`config.mk`:
```
export PLATFORM = asap7
export DESIGN_NAME = rgbw_pwm
export DESIGN_NICKNAME = d
export VERILOG_FILES = /design/src/rtl/rgbw_pkg.sv /design/src/rtl/rgbw_pwm_channel.sv /design/src/rtl/rgbw_pwm.sv
export SDC_FILE = /design/constraint.sdc
export NUM_CORES = 1
export LEC_CHECK = 0
export BUFFER_PORTS_ARGS = -buffer_cell BUFx2_ASAP7_75t_R
export CAP_MARGIN = 15
export CORE_ASPECT_RATIO = 0.75
export CORE_UTILIZATION = 35
export CORNER = WC
export DETAILED_ROUTE_END_ITERATION = 12
export HOLD_SLACK_MARGIN = 3.0
export PLACE_DENSITY_LB_ADDON = 0.2
export SYNTH_ARGS = -nofsm -noshare
export SYNTH_HDL_FRONTEND = slang
export SYNTH_SLANG_ARGS = --single-unit
```
`constraint.sdc`:
```
# times in ps, capacitances in fF
create_clock -name clk -period 820 [get_ports clk]
set_input_delay 123 -clock clk [delete_from_list [all_inputs] [get_ports clk]]
set_output_delay 123 -clock clk [all_outputs]
set_load 1 [all_outputs]
```
`src/rtl/rgbw_pkg.sv`:
```
// RGBW PWM shared constants and FSM encoding.
// Imported by the top and the per-channel comparator.
package rgbw_pkg;

  localparam logic [7:0] PWM_TOP    = 8'd254;
  localparam logic [7:0] PHASE_STEP = 8'd64;

  typedef enum logic {
    IDLE = 1'b0,
    PEND = 1'b1
  } state_t;

endpackage

```
`src/rtl/rgbw_pwm_channel.sv`:
```
// One PWM channel: phase offset, mod-255 wrap,
// duty compare and registered output.
module pwm_channel
  import rgbw_pkg::*;
#(
  parameter bit STAGGER = 1'b1,
  parameter int K       = 0
) (
  input  logic       clk,
  input  logic       rst_n,
  input  logic       en,
  input  logic [7:0] cnt,
  input  logic [7:0] duty,
  output logic       pwm
);

  localparam logic [8:0] OFS =
    STAGGER ? 9'(K) * {1'b0, PHASE_STEP} : 9'd0;

  logic [8:0] sum;
  logic [7:0] ph;

  assign sum = {1'b0, cnt} + OFS;
  assign ph  = 8'((sum >= 9'd255) ? sum - 9'd255 : sum);

  always_ff @(posedge clk or negedge rst_n)
    if (!rst_n) pwm <= 1'b0;
    else        pwm <= en && (ph < duty);

endmodule

```
`src/rtl/rgbw_pwm.sv`:
```
// Four-channel RGBW PWM with shadowed duties/prescaler
// that switch over only on a period boundary.
module rgbw_pwm
  import rgbw_pkg::*;
#(
  parameter bit         PHASE_STAGGER = 1'b1,
  parameter logic [7:0] PRESC_RST     = 8'd0
) (
  input  logic       clk,
  input  logic       reset,
  input  logic       en,
  input  logic       load,
  input  logic [7:0] redIn,
  input  logic [7:0] greenIn,
  input  logic [7:0] blueIn,
  input  logic [7:0] whiteIn,
  input  logic [7:0] prescIn,
  output logic       redPwm,
  output logic       greenPwm,
  output logic       bluePwm,
  output logic       whitePwm,
  output logic       pending,
  output logic       applied,
  output logic       periodStart
);

  logic [1:0] rsync;
  logic       rst_n;

  // assert asynchronously, release two edges later
  always_ff @(posedge clk or negedge reset)
    if (!reset) rsync <= 2'b00;
    else        rsync <= {rsync[0], 1'b1};

  assign rst_n = rsync[1];

  logic [7:0] din [4];
  logic [7:0] shd [4];
  logic [7:0] act [4];
  logic [7:0] presc_shd;
  logic [7:0] presc_act;
  logic [7:0] pc;
  logic [7:0] cnt;
  logic       tick;
  logic       boundary;
  logic       copy;
  logic [3:0] pwm;
  state_t     state;
  state_t     nxt;

  assign din[0] = redIn;
  assign din[1] = greenIn;
  assign din[2] = blueIn;
  assign din[3] = whiteIn;

  assign tick     = en && (pc == presc_act);
  assign boundary = tick && (cnt == PWM_TOP);

  always_ff @(posedge clk or negedge rst_n)
    if (!rst_n) begin
      pc  <= 8'd0;
      cnt <= 8'd0;
    end else if (!en) begin
      pc  <= 8'd0;
      cnt <= 8'd0;
    end else if (tick) begin
      pc  <= 8'd0;
      cnt <= (cnt == PWM_TOP) ? 8'd0 : cnt + 8'd1;
    end else begin
      pc  <= pc + 8'd1;
    end

  // a load always wins over a pending copy
  always_comb begin
    nxt  = state;
    copy = 1'b0;
    unique case (state)
      IDLE: if (load) nxt = PEND;
      PEND: if (!load && (boundary || !en)) begin
        nxt  = IDLE;
        copy = 1'b1;
      end
    endcase
  end

  always_ff @(posedge clk or negedge rst_n)
    if (!rst_n) begin
      state       <= IDLE;
      presc_shd   <= PRESC_RST;
      presc_act   <= PRESC_RST;
      applied     <= 1'b0;
      periodStart <= 1'b0;
      for (int k = 0; k < 4; k++) begin
        shd[k] <= 8'd0;
        act[k] <= 8'd0;
      end
    end else begin
      state       <= nxt;
      applied     <= copy;
      periodStart <= boundary;
      if (load) begin
        presc_shd <= prescIn;
        for (int k = 0; k < 4; k++) shd[k] <= din[k];
      end
      if (copy) begin
        presc_act <= presc_shd;
        for (int k = 0; k < 4; k++) act[k] <= shd[k];
      end
    end

  assign pending = (state == PEND);

  for (genvar k = 0; k < 4; k++) begin : g_ch
    pwm_channel #(
      .STAGGER (PHASE_STAGGER),
      .K       (k)
    ) u_ch (
      .clk   (clk),
      .rst_n (rst_n),
      .en    (en),
      .cnt   (cnt),
      .duty  (act[k]),
      .pwm   (pwm[k])
    );
  end

  assign redPwm   = pwm[0];
  assign greenPwm = pwm[1];
  assign bluePwm  = pwm[2];
  assign whitePwm = pwm[3];

endmodule

```
==> results.py, run 1 <==
metrics = {
    "setup_path": {
        "cpLargestDelayFamily": "simple AND/OR/NAND/NOR gates",
        "slowest_delay_ps": 156,
        "worst_setup_path_start_kind": "flop",
        "crit_chain": "OR4x1, NOR2x1, AND2x2, OR5x1, OR5x1, AND3x2",
        "cp-end-kind": "flop",
        "cpMostUsedCell": "OR5x1",
        "path_buf_inv": 0,
        "worstPathMaxFanout": 23,
        "crit_slowest_cell": "OR4x1",
        "critical_path_class": "reg2reg",
        "crit_arrival_ps": 741,
        "cp_data_required_time_ps": 918,
    },
    "power": {
        "clkPwrFrac": 0.256,
        "sequentialPowerShare": 0.498,
        "ir_worst_vdd_mv": 0.805,
        "power_frac_comb": 0.246,
        "p_leak_uw": 0.904,
        "p_sw_uw": 88.5,
        "switching_share": 0.346,
        "p_per_area_nw_per_um2": 2540,
        "power_uw": 256,
        "p_int_uw": 166,
    },
    "yosys": {
        "ys_top_cells_by_count": "105 x DFFASRHQNx1, 70 x AO21x1, 66 x OA21x2",
        "yosys-top-cells-area": "DFFASRHQNx1 45%, OA21x2 7.6%, AO21x1 6.9%, AOI21x1 6.1%, NOR2x1 5.0%",
        "ys_seq_area_frac": 0.446,
        "synthCells": 610,
        "avgSynthCellArea_um2": 0.146,
        "yosysMostFrequentCell": "DFFASRHQNx1",
        "synth-main-ff-cell": "DFFASRHQNx1",
        "ys.warnings.count": 1,
        "synthesis.area_um2": 89.2,
        "synth_top_area_frac": 0.446,
        "yosysTopAreaCell": "DFFASRHQNx1",
        "synth_cell_types": 36,
        "synth-seq-cells": 105,
        "ys_async_sr_fraction": 1.00,
    },
    "sta": {
        "worstMarginPinSlew_ps": 280,
        "setup_tns_ps": 0,
        "fin_crit_ps": 643,
        "skew_ps": 11.2,
        "grt_setup_unrepaired": "no",
        "finalHoldViolCount": 0,
        "finalSetupViolations": 0,
        "final_max_slew_viol_count": 0,
        "setup_slack_ps": 177,
        "slew_headroom": 0.125,
        "fin_hold_ws_ps": 21.0,
        "fmax_mhz": 1560,
        "finalCritPeriodShare": 0.784,
    },
    "die": {
        "placementRows": 50,
        "core_um2": 248,
        "fp.dieW_um": 20.4,
        "die-area_um2": 323,
        "die_height_um": 15.8,
        "io_pins": 51,
        "start_util": 0.360,
    },
    "final_layout": {
        "drive_gt1_frac": 0.288,
        "nets": 790,
        "areaGrowthSynthToFinish_pct": 12.6,
        "diodes": 0,
        "fillers": 1232,
    },
    "cts": {
        "cts_tree": "done",
        "cts.sinks": 105,
        "clock_path_buffers": 2,
        "cts-root-buf": "BUFx4",
        "cts_inserted_buffers": 9,
        "cts.htree.levels": 3,
        "clock_latency_ps": 103,
        "clk_pin_slew_ps": 51,
    },
    "run": {
        "drv_cap": 0,
    },
    "global_routing": {
        "grt_overflow": 0,
        "grt_pass1_wl_mm": 2.99,
        "grt_max_degree": 68,
        "grt_pass1_vias": 5684,
        "grtUsageTotal": 0.0726,
    },
    "placement": {
        "dpl.hpwl_mm": 1.40,
        "portBuffers": 50,
        "place_congestion": 0.562,
        "dp_worst_setup_slack_ps": 200,
    },
    "detailed_routing": {
        "first_pass_iters": 3,
        "drtAntennaViolNets": 0,
        "drcViolationCount": 0,
        "viasPerCell": 7.32,
        "drtIter0Drc": 125,
        "post_drt_wl_per_cell_um": 2.23,
        "route.final.wire_length_mm": 1.90,
        "vias": 6226,
    },
    "hold_path": {
        "hold_class": "in2async",
    },
    "outcome": {
        "status": "complete, no violations",
    },
}
## power by group through the flow
stage	combinational, µW	clock (µW)	sequential (µW)
CTS	62.8	66.9	127
global placement	61.7	0	130
detailed placement	62.5	0	130
global route	66.4	70.1	129
finish	62.8	65.4	127
floorplan	55.8	0	126
## final cells by class
class | count | area (µm²) | area share
Inverter | 36 | 1.62 | 0.0161
Clock inverter | 6 | 1.30 | 0.0129
Tap cell | 100 | 2.92 | 0.0290
Clock buffer | 10 | 0.991 | 0.00987
Tie cell | 106 | 4.64 | 0.0462
Multi-Input combinational cell | 423 | 44.3 | 0.441
Sequential cell | 105 | 39.8 | 0.396
Timing Repair Buffer | 65 | 4.91 | 0.0489
## metrics by stage
step	util	cell area [µm²]	std cells
after global placement	0.396	98.1	834
after floorplan	-	93.8	715
after detailed placement	0.396	98.1	834
after global routing	0.405	100	851
final	0.405	100	851
after CTS	0.405	100	851
## sequential cells by signal, indices dropped and copies added, names as in the netlist, 2 cells and up
signal,cells
cnt,8
presc_shd,8
rsync,2
shd,32
pc,8
presc_act,8
g_ch.u_ch.pwm,4
act,32
## cell families after synthesis
| group | after synthesis | synth area share |
|---|---|---|
| xor gates and xnor gates | 21 | 0.0378 |
| adders and majority gates | 5 | 0.00736 |
| other | 1 | 0.000490 |
| and+or+nand+nor | 173 | 0.181 |
| DFF | 105 | 0.446 |
| AOI/OAI and AO/OA | 224 | 0.270 |
| buffers and inverters | 81 | 0.0569 |
## timing repair
action | 4_1_cts | 5_1_grt
endpoints found under the hold margin | 2 | 0
hold buffers | 1 | 0
gates resized for setup | 0 | 0
setup buffers | 0 | 0
## worst paths after layout
path | startpoint | endpoint | slack [ps] | cells past startpoint
setup / recovery | cnt[3] | g_ch[1].u_ch.pwm | 177 | 6
hold / removal | reset | rsync[1] | 21 | 2
setup reg to reg | cnt[3] | g_ch[1].u_ch.pwm | 177 | 6
hold reg to reg | rsync[0] | rsync[1] | 67 | 1
max in group asynchronous | rsync[1] | act[22] | 475 | 2
min in group clk | redIn[7] | shd[31] | 38 | 2
## placed cells by master, fill, tap and decap left out, drive strengths merged
cell,Yosys,layout
TIEHI,1,106
DFFASRHQN,105,105
BUF,45,75
AO21,70,70
OA21,66,66
NOR2,51,51
AOI21,47,47
INV,36,39
AND3,26,26
OR3,20,20
NAND2,17,17
XNOR2,15,15
OR2,14,14
OA211,13,13
OR4,11,11
AND4,10,10
AND2,9,9
OAI21,7,7
XOR2,6,6
AO221,6,6
MAJ,5,5
OR5,5,5
AOI211,4,4
AND5,4,4
NAND3,3,3
AOI221,3,3
NOR3,3,3
CKINVDC,0,3
OA22,2,2
AOI22,2,2
AO33,1,1
AO211,1,1
OA33,1,1
AO22,1,1
## layer usage
layer | track usage | up-vias | wire length (µm)
M4 | 0.0260 | 41 | 180
M5 | 0.0149 | 0 | 40
M6 | 0 | 0 | 0
M3 | 0.129 | 354 | 827
M1 | - | 2314 | -
M7 | 0 | - | 0
M2 | 0.187 | 3517 | 847
(Power assumes the default switching activity.)
==> run 2: changes to the inputs <==
clock period = 600 ps   (was 820 ps; I/O delays follow)
==> results.py, run 2 (synthesis gave the netlist of run 1 again) <==
metrics = {
    "power": {
        "power_uw": 357,
        "clkPwrFrac": 0.264,
        "ir_worst_vdd_mv": 1.53,
        "p_int_uw": 231,
        "p_leak_uw": 0.965,
        "power_frac_comb": 0.249,
        "switching_share": 0.352,
        "sequentialPowerShare": 0.487,
        "p_per_area_nw_per_um2": 3440,
        "p_sw_uw": 126,
    },
    "placement": {
        "dpl.hpwl_mm": 1.40,
        "dp_cells": 842,
        "portBuffers": 50,
        "post_dp_cell_area_um2": 98.9,
        "place_congestion": 0.575,
    },
    "sta": {
        "slew_headroom": 0.236,
        "setup_tns_ps": 0,
        "worstMarginPinSlew_ps": 244,
        "skew_ps": 10.8,
        "fmax_mhz": 1820,
        "finalHoldViolCount": 0,
        "final_max_slew_viol_count": 0,
        "fin_crit_ps": 549,
        "finalSetupViolations": 0,
        "grt_setup_unrepaired": "no",
        "finalCritPeriodShare": 0.915,
    },
    "die": {
        "core_um2": 248,
        "io_pins": 51,
        "fp.dieW_um": 20.4,
        "placementRows": 50,
        "die-area_um2": 323,
        "start_util": 0.360,
        "die_height_um": 15.8,
    },
    "detailed_routing": {
        "post_drt_wl_per_cell_um": 2.19,
        "first_pass_iters": 4,
        "drtAntennaViolNets": 0,
        "vias": 6572,
        "viasPerCell": 7.33,
        "route.final.wire_length_mm": 1.96,
        "drtIter0Drc": 155,
        "drcViolationCount": 0,
    },
    "cts": {
        "cts_inserted_buffers": 9,
        "cts_tree": "done",
        "cts-root-buf": "BUFx4",
        "cts.sinks": 105,
        "clock_path_buffers": 2,
        "clock_latency_ps": 104,
        "cts.htree.levels": 3,
        "clk_pin_slew_ps": 54,
        "postCtsSetupBuffers": 0,
    },
    "hold_path": {
        "hold_class": "in2async",
    },
    "setup_path": {
        "worst_setup_path_start_kind": "flop",
        "reg2regPathDepth": 7,
        "crit-reg2reg-capture": "g_ch[1].u_ch.pwm",
        "slowest_delay_ps": 109,
        "worstPathMaxFanout": 10,
        "path_buf_inv": 1,
        "crit_chain": "BUFx2, OR5x1, OR4x1, AND3x1, OR4x1, OR5x1, AND3x2",
        "rrSetupSlack_ps": 51,
        "cp-end-kind": "flop",
        "endpoint": "g_ch[1].u_ch.pwm",
        "cpLargestDelayFamily": "simple AND/OR/NAND/NOR gates",
        "critical_path_class": "reg2reg",
        "crit_arrival_ps": 650,
        "crit_slowest_cell": "DFFASRHQNx1",
        "startpoint": "cnt[2]",
        "cp_data_required_time_ps": 701,
        "worstReg2RegStart": "cnt[2]",
        "worst-path-stages": 7,
    },
    "global_routing": {
        "grt_pass1_wl_mm": 3.11,
        "grt_busiest_layer": "M2",
        "grtUsagem4": 0.0258,
        "grt_overflow": 0,
        "grtUsageTotal": 0.0756,
        "grt_pass1_vias": 5839,
        "grt_max_degree": 81,
        "use_m3": 0.132,
        "use_m2": 0.200,
    },
    "run": {
        "drv_cap": 0,
    },
    "final_layout": {
        "design_area_um2": 104,
        "diodes": 0,
        "layout_commonest_cell": "TIEHIx1",
        "instances_no_fill": 897,
        "drive_gt1_frac": 0.329,
        "nets": 836,
        "fillers": 1191,
        "areaGrowthSynthToFinish_pct": 16.5,
        "layout_common_cells": "106 x TIEHIx1, 105 x DFFASRHQNx1, 101 x BUFx2, 70 x AO21x1, 66 x OA21x2",
        "reg_top3": "act: 32 flops, shd: 32 flops",
    },
    "outcome": {
        "status": "complete, no violations",
    },
}
-- run 2: cell count changes in the layout (fill, tap and decap cells not counted), sizes merged --
cell,previous run,this run
CKINVDC,3,2
BUF,75,121
INV,39,40
-- run 2: worst register-to-register path, stage delays in order (launching register included) --
cell and delay (ps):
DFFASRHQNx1 109, BUFx2 61, OR5x1 80, OR4x1 78
AND3x1 38, OR4x1 69, OR5x1 81, AND3x2 34
-- run 2: layout make-up --
cell class | instances | area, µm² | share of cell area
multi-input cells | 423 | 44.3 | 0.426
flip-flops and latches | 105 | 39.8 | 0.383
repair buffers | 111 | 8.49 | 0.0816
tie cells | 106 | 4.64 | 0.0446
well taps | 100 | 2.92 | 0.0281
inverters | 36 | 1.62 | 0.0156
clock inverters | 6 | 1.22 | 0.0118
clock buffers | 10 | 0.991 | 0.00954
-- run 2: layer usage --
| layer | wire length (µm) | up-vias |
|---|---|---|
| M2 | 877 | 3729 |
| M7 | 0 | - |
| M6 | 0 | 0 |
| M5 | 45 | 0 |
| M4 | 172 | 53 |
| M1 | - | 2406 |
| M3 | 867 | 384 |
-- run 2: worst min path at each step --
stage / start / to / slack, ps / depth (start not counted)
after CTS: blueIn[7] / shd[15] / 3 / 2
after global placement: rsync[0] / rsync[1] / 69 / 1
after detailed placement: rsync[0] / rsync[1] / 68 / 1
after floorplan: reset / rsync[0] / 62 / 0
final: reset / rsync[1] / 8 / 3
after global routing: greenIn[2] / shd[18] / 4 / 2
-- run 2: repair_timing --
item / 4_1_cts / 5_1_grt
hold buffers: 7 / 32
hold endpoints to repair: 7 / 32
gates resized for setup: 0 / 0
-- run 2: stage by stage --
step	setup slack (ps)	hold WS [ps]	utilization
final	51.2	7.54	0.419
after global routing	43.8	3.89	0.419
after CTS	59.8	3.20	0.410
after detailed placement	63.1	68.4	0.399
after global placement	63.4	68.7	0.399
after floorplan	28.0	61.8	-
-- run 2: power groups by stage --
stage          Combinational (µW)  Sequential (µW)  Clock [µW]
6_report                     88.9              174        94.2
4_1_cts                      86.3              174        95.9
3_3_place_gp                 83.9              178           0
3_5_place_dp                 85.4              178           0
2_1_floorplan                76.1              173           0
5_1_grt                      94.3              176         100
==> run 3: changes to the inputs <==
CORE_UTILIZATION = 30   (was 35)
CTS_BUF_LIST = BUFx8_ASAP7_75t_R   (was default)
SLEW_MARGIN = 20   (was default)
==> results.py, run 3 (synthesis gave the netlist of run 1 again) <==
metrics = {
    "final_layout": {
        "diodes": 0,
        "nets": 802,
        "layout_common_cells": "106 x TIEHIx1, 105 x DFFASRHQNx1, 70 x AO21x1, 66 x OA21x2, 64 x BUFx2",
        "drive_gt1_frac": 0.298,
        "reg_top3": "act: 32 flops, shd: 32 flops",
        "layout_commonest_cell": "TIEHIx1",
        "areaGrowthSynthToFinish_pct": 14.9,
        "fillers": 1439,
        "fin_util": 0.347,
    },
    "run": {
        "drv_cap": 0,
    },
    "detailed_routing": {
        "vias": 6329,
        "viasPerCell": 7.26,
        "post_drt_wl_per_cell_um": 2.23,
        "drtIter0Drc": 228,
        "drtAntennaViolNets": 0,
        "drcViolationCount": 0,
        "first_pass_iters": 3,
        "route.final.wire_length_mm": 1.94,
    },
    "cts": {
        "cts-root-buf": "BUFx8",
        "cts.sinks": 105,
        "cts_inserted_buffers": 9,
        "ctsResizeCount": 0,
        "cts_tree": "done",
        "cts.htree.levels": 3,
        "clk_pin_slew_ps": 33,
        "clock_path_buffers": 2,
        "clock_latency_ps": 84,
    },
    "setup_path": {
        "rrSetupSlack_ps": 62,
        "reg2regPathDepth": 7,
        "crit_slowest_cell": "DFFASRHQNx1",
        "cpLargestDelayFamily": "simple AND/OR/NAND/NOR gates",
        "worstReg2RegStart": "cnt[7]",
        "critical_path_class": "reg2reg",
        "cp-end-kind": "flop",
        "worstPathMaxFanout": 13,
        "worst_setup_path_start_kind": "flop",
        "crit-reg2reg-capture": "g_ch[2].u_ch.pwm",
        "path_buf_inv": 1,
        "slowest_delay_ps": 125,
        "cpMostUsedCell": "OA21x2",
        "crit_arrival_ps": 612,
        "crit_chain": "BUFx3, OR4x1, XNOR2x2, OA21x2, OR5x1, OA21x2, OA211x2",
        "cp_data_required_time_ps": 674,
    },
    "sta": {
        "slew_headroom": 0.427,
        "finalHoldViolCount": 0,
        "setup_tns_ps": 0,
        "grt_setup_unrepaired": "no",
        "final_max_slew_viol_count": 0,
        "worstMarginPinSlew_ps": 183,
        "fmax_mhz": 1860,
        "finalSetupViolations": 0,
        "skew_ps": 7.31,
        "fin_crit_ps": 538,
        "finalCritPeriodShare": 0.897,
    },
    "die": {
        "core_um2": 295,
        "placementRows": 55,
        "start_util": 0.302,
        "die-area_um2": 371,
        "io_pins": 51,
        "fp.dieW_um": 21.9,
        "die_height_um": 16.9,
    },
    "global_routing": {
        "grt_pass1_wl_mm": 3.11,
        "grtUsageTotal": 0.0652,
        "grt_max_degree": 61,
        "grt_pass1_vias": 5814,
        "grt_overflow": 0,
    },
    "power": {
        "p_leak_uw": 0.956,
        "p_per_area_nw_per_um2": 3600,
        "ir_worst_vdd_mv": 1.11,
    },
    "placement": {
        "dpl.hpwl_mm": 1.44,
        "portBuffers": 50,
        "place_congestion": 0.558,
    },
    "outcome": {
        "status": "complete, no violations",
    },
    "hold_path": {
        "hold_class": "in2async",
    },
}
run 3: through the flow:
stage	area, µm²	hold slack [ps]	power [µW]	worst slack (ps)	instances
final	102	12.7	369	61.8	872
after global routing	102	7.34	383	43.9	872
after CTS	102	10.6	371	62.9	870
after detailed placement	99.3	69.2	263	65.9	854
after global placement	99.3	68.6	262	72.6	854
after floorplan	93.8	61.8	249	28.0	715
run 3: power by group:
part	switching [µW]	leakage (µW)	total (µW)	internal, µW
Combinational	39.4	0.661	86.6	46.6
Sequential	20.6	0.252	174	153
Clock	62.1	0.0431	109	46.5
run 3: area by class of cell:
| type | instances | area (µm²) | area share |
|---|---|---|---|
| clock inverter | 6 | 0.904 | 0.00882 |
| tie | 106 | 4.64 | 0.0452 |
| tap | 110 | 3.21 | 0.0313 |
| inverter | 36 | 1.62 | 0.0158 |
| sequential | 105 | 39.8 | 0.388 |
| clock buffer | 9 | 1.57 | 0.0154 |
| multi-input combinational | 423 | 44.3 | 0.432 |
| timing repair buffer | 77 | 6.44 | 0.0629 |
run 3: per-layer routing:
metal  GRT usage  wire length (µm)
M2         0.172               865
M3         0.117               891
M4        0.0156               142
M5        0.0160                43
M6             0                 0
M7             0                 0
run 3: repair_timing:
item,CTS,global route
hold buffers,1,0
endpoints found under the hold margin,2,0
setup buffers,0,0
run 3: worst max path at each step:
stage	startpoint	to	slack (ps)	depth (start not counted)
after floorplan	rsync[1]	act[0]	28	1
after global placement	cnt[1]	g_ch[3].u_ch.pwm	73	8
after detailed placement	cnt[1]	g_ch[1].u_ch.pwm	66	7
after CTS	cnt[1]	g_ch[1].u_ch.pwm	63	7
after global routing	cnt[1]	g_ch[1].u_ch.pwm	44	7
final	cnt[7]	g_ch[2].u_ch.pwm	62	7
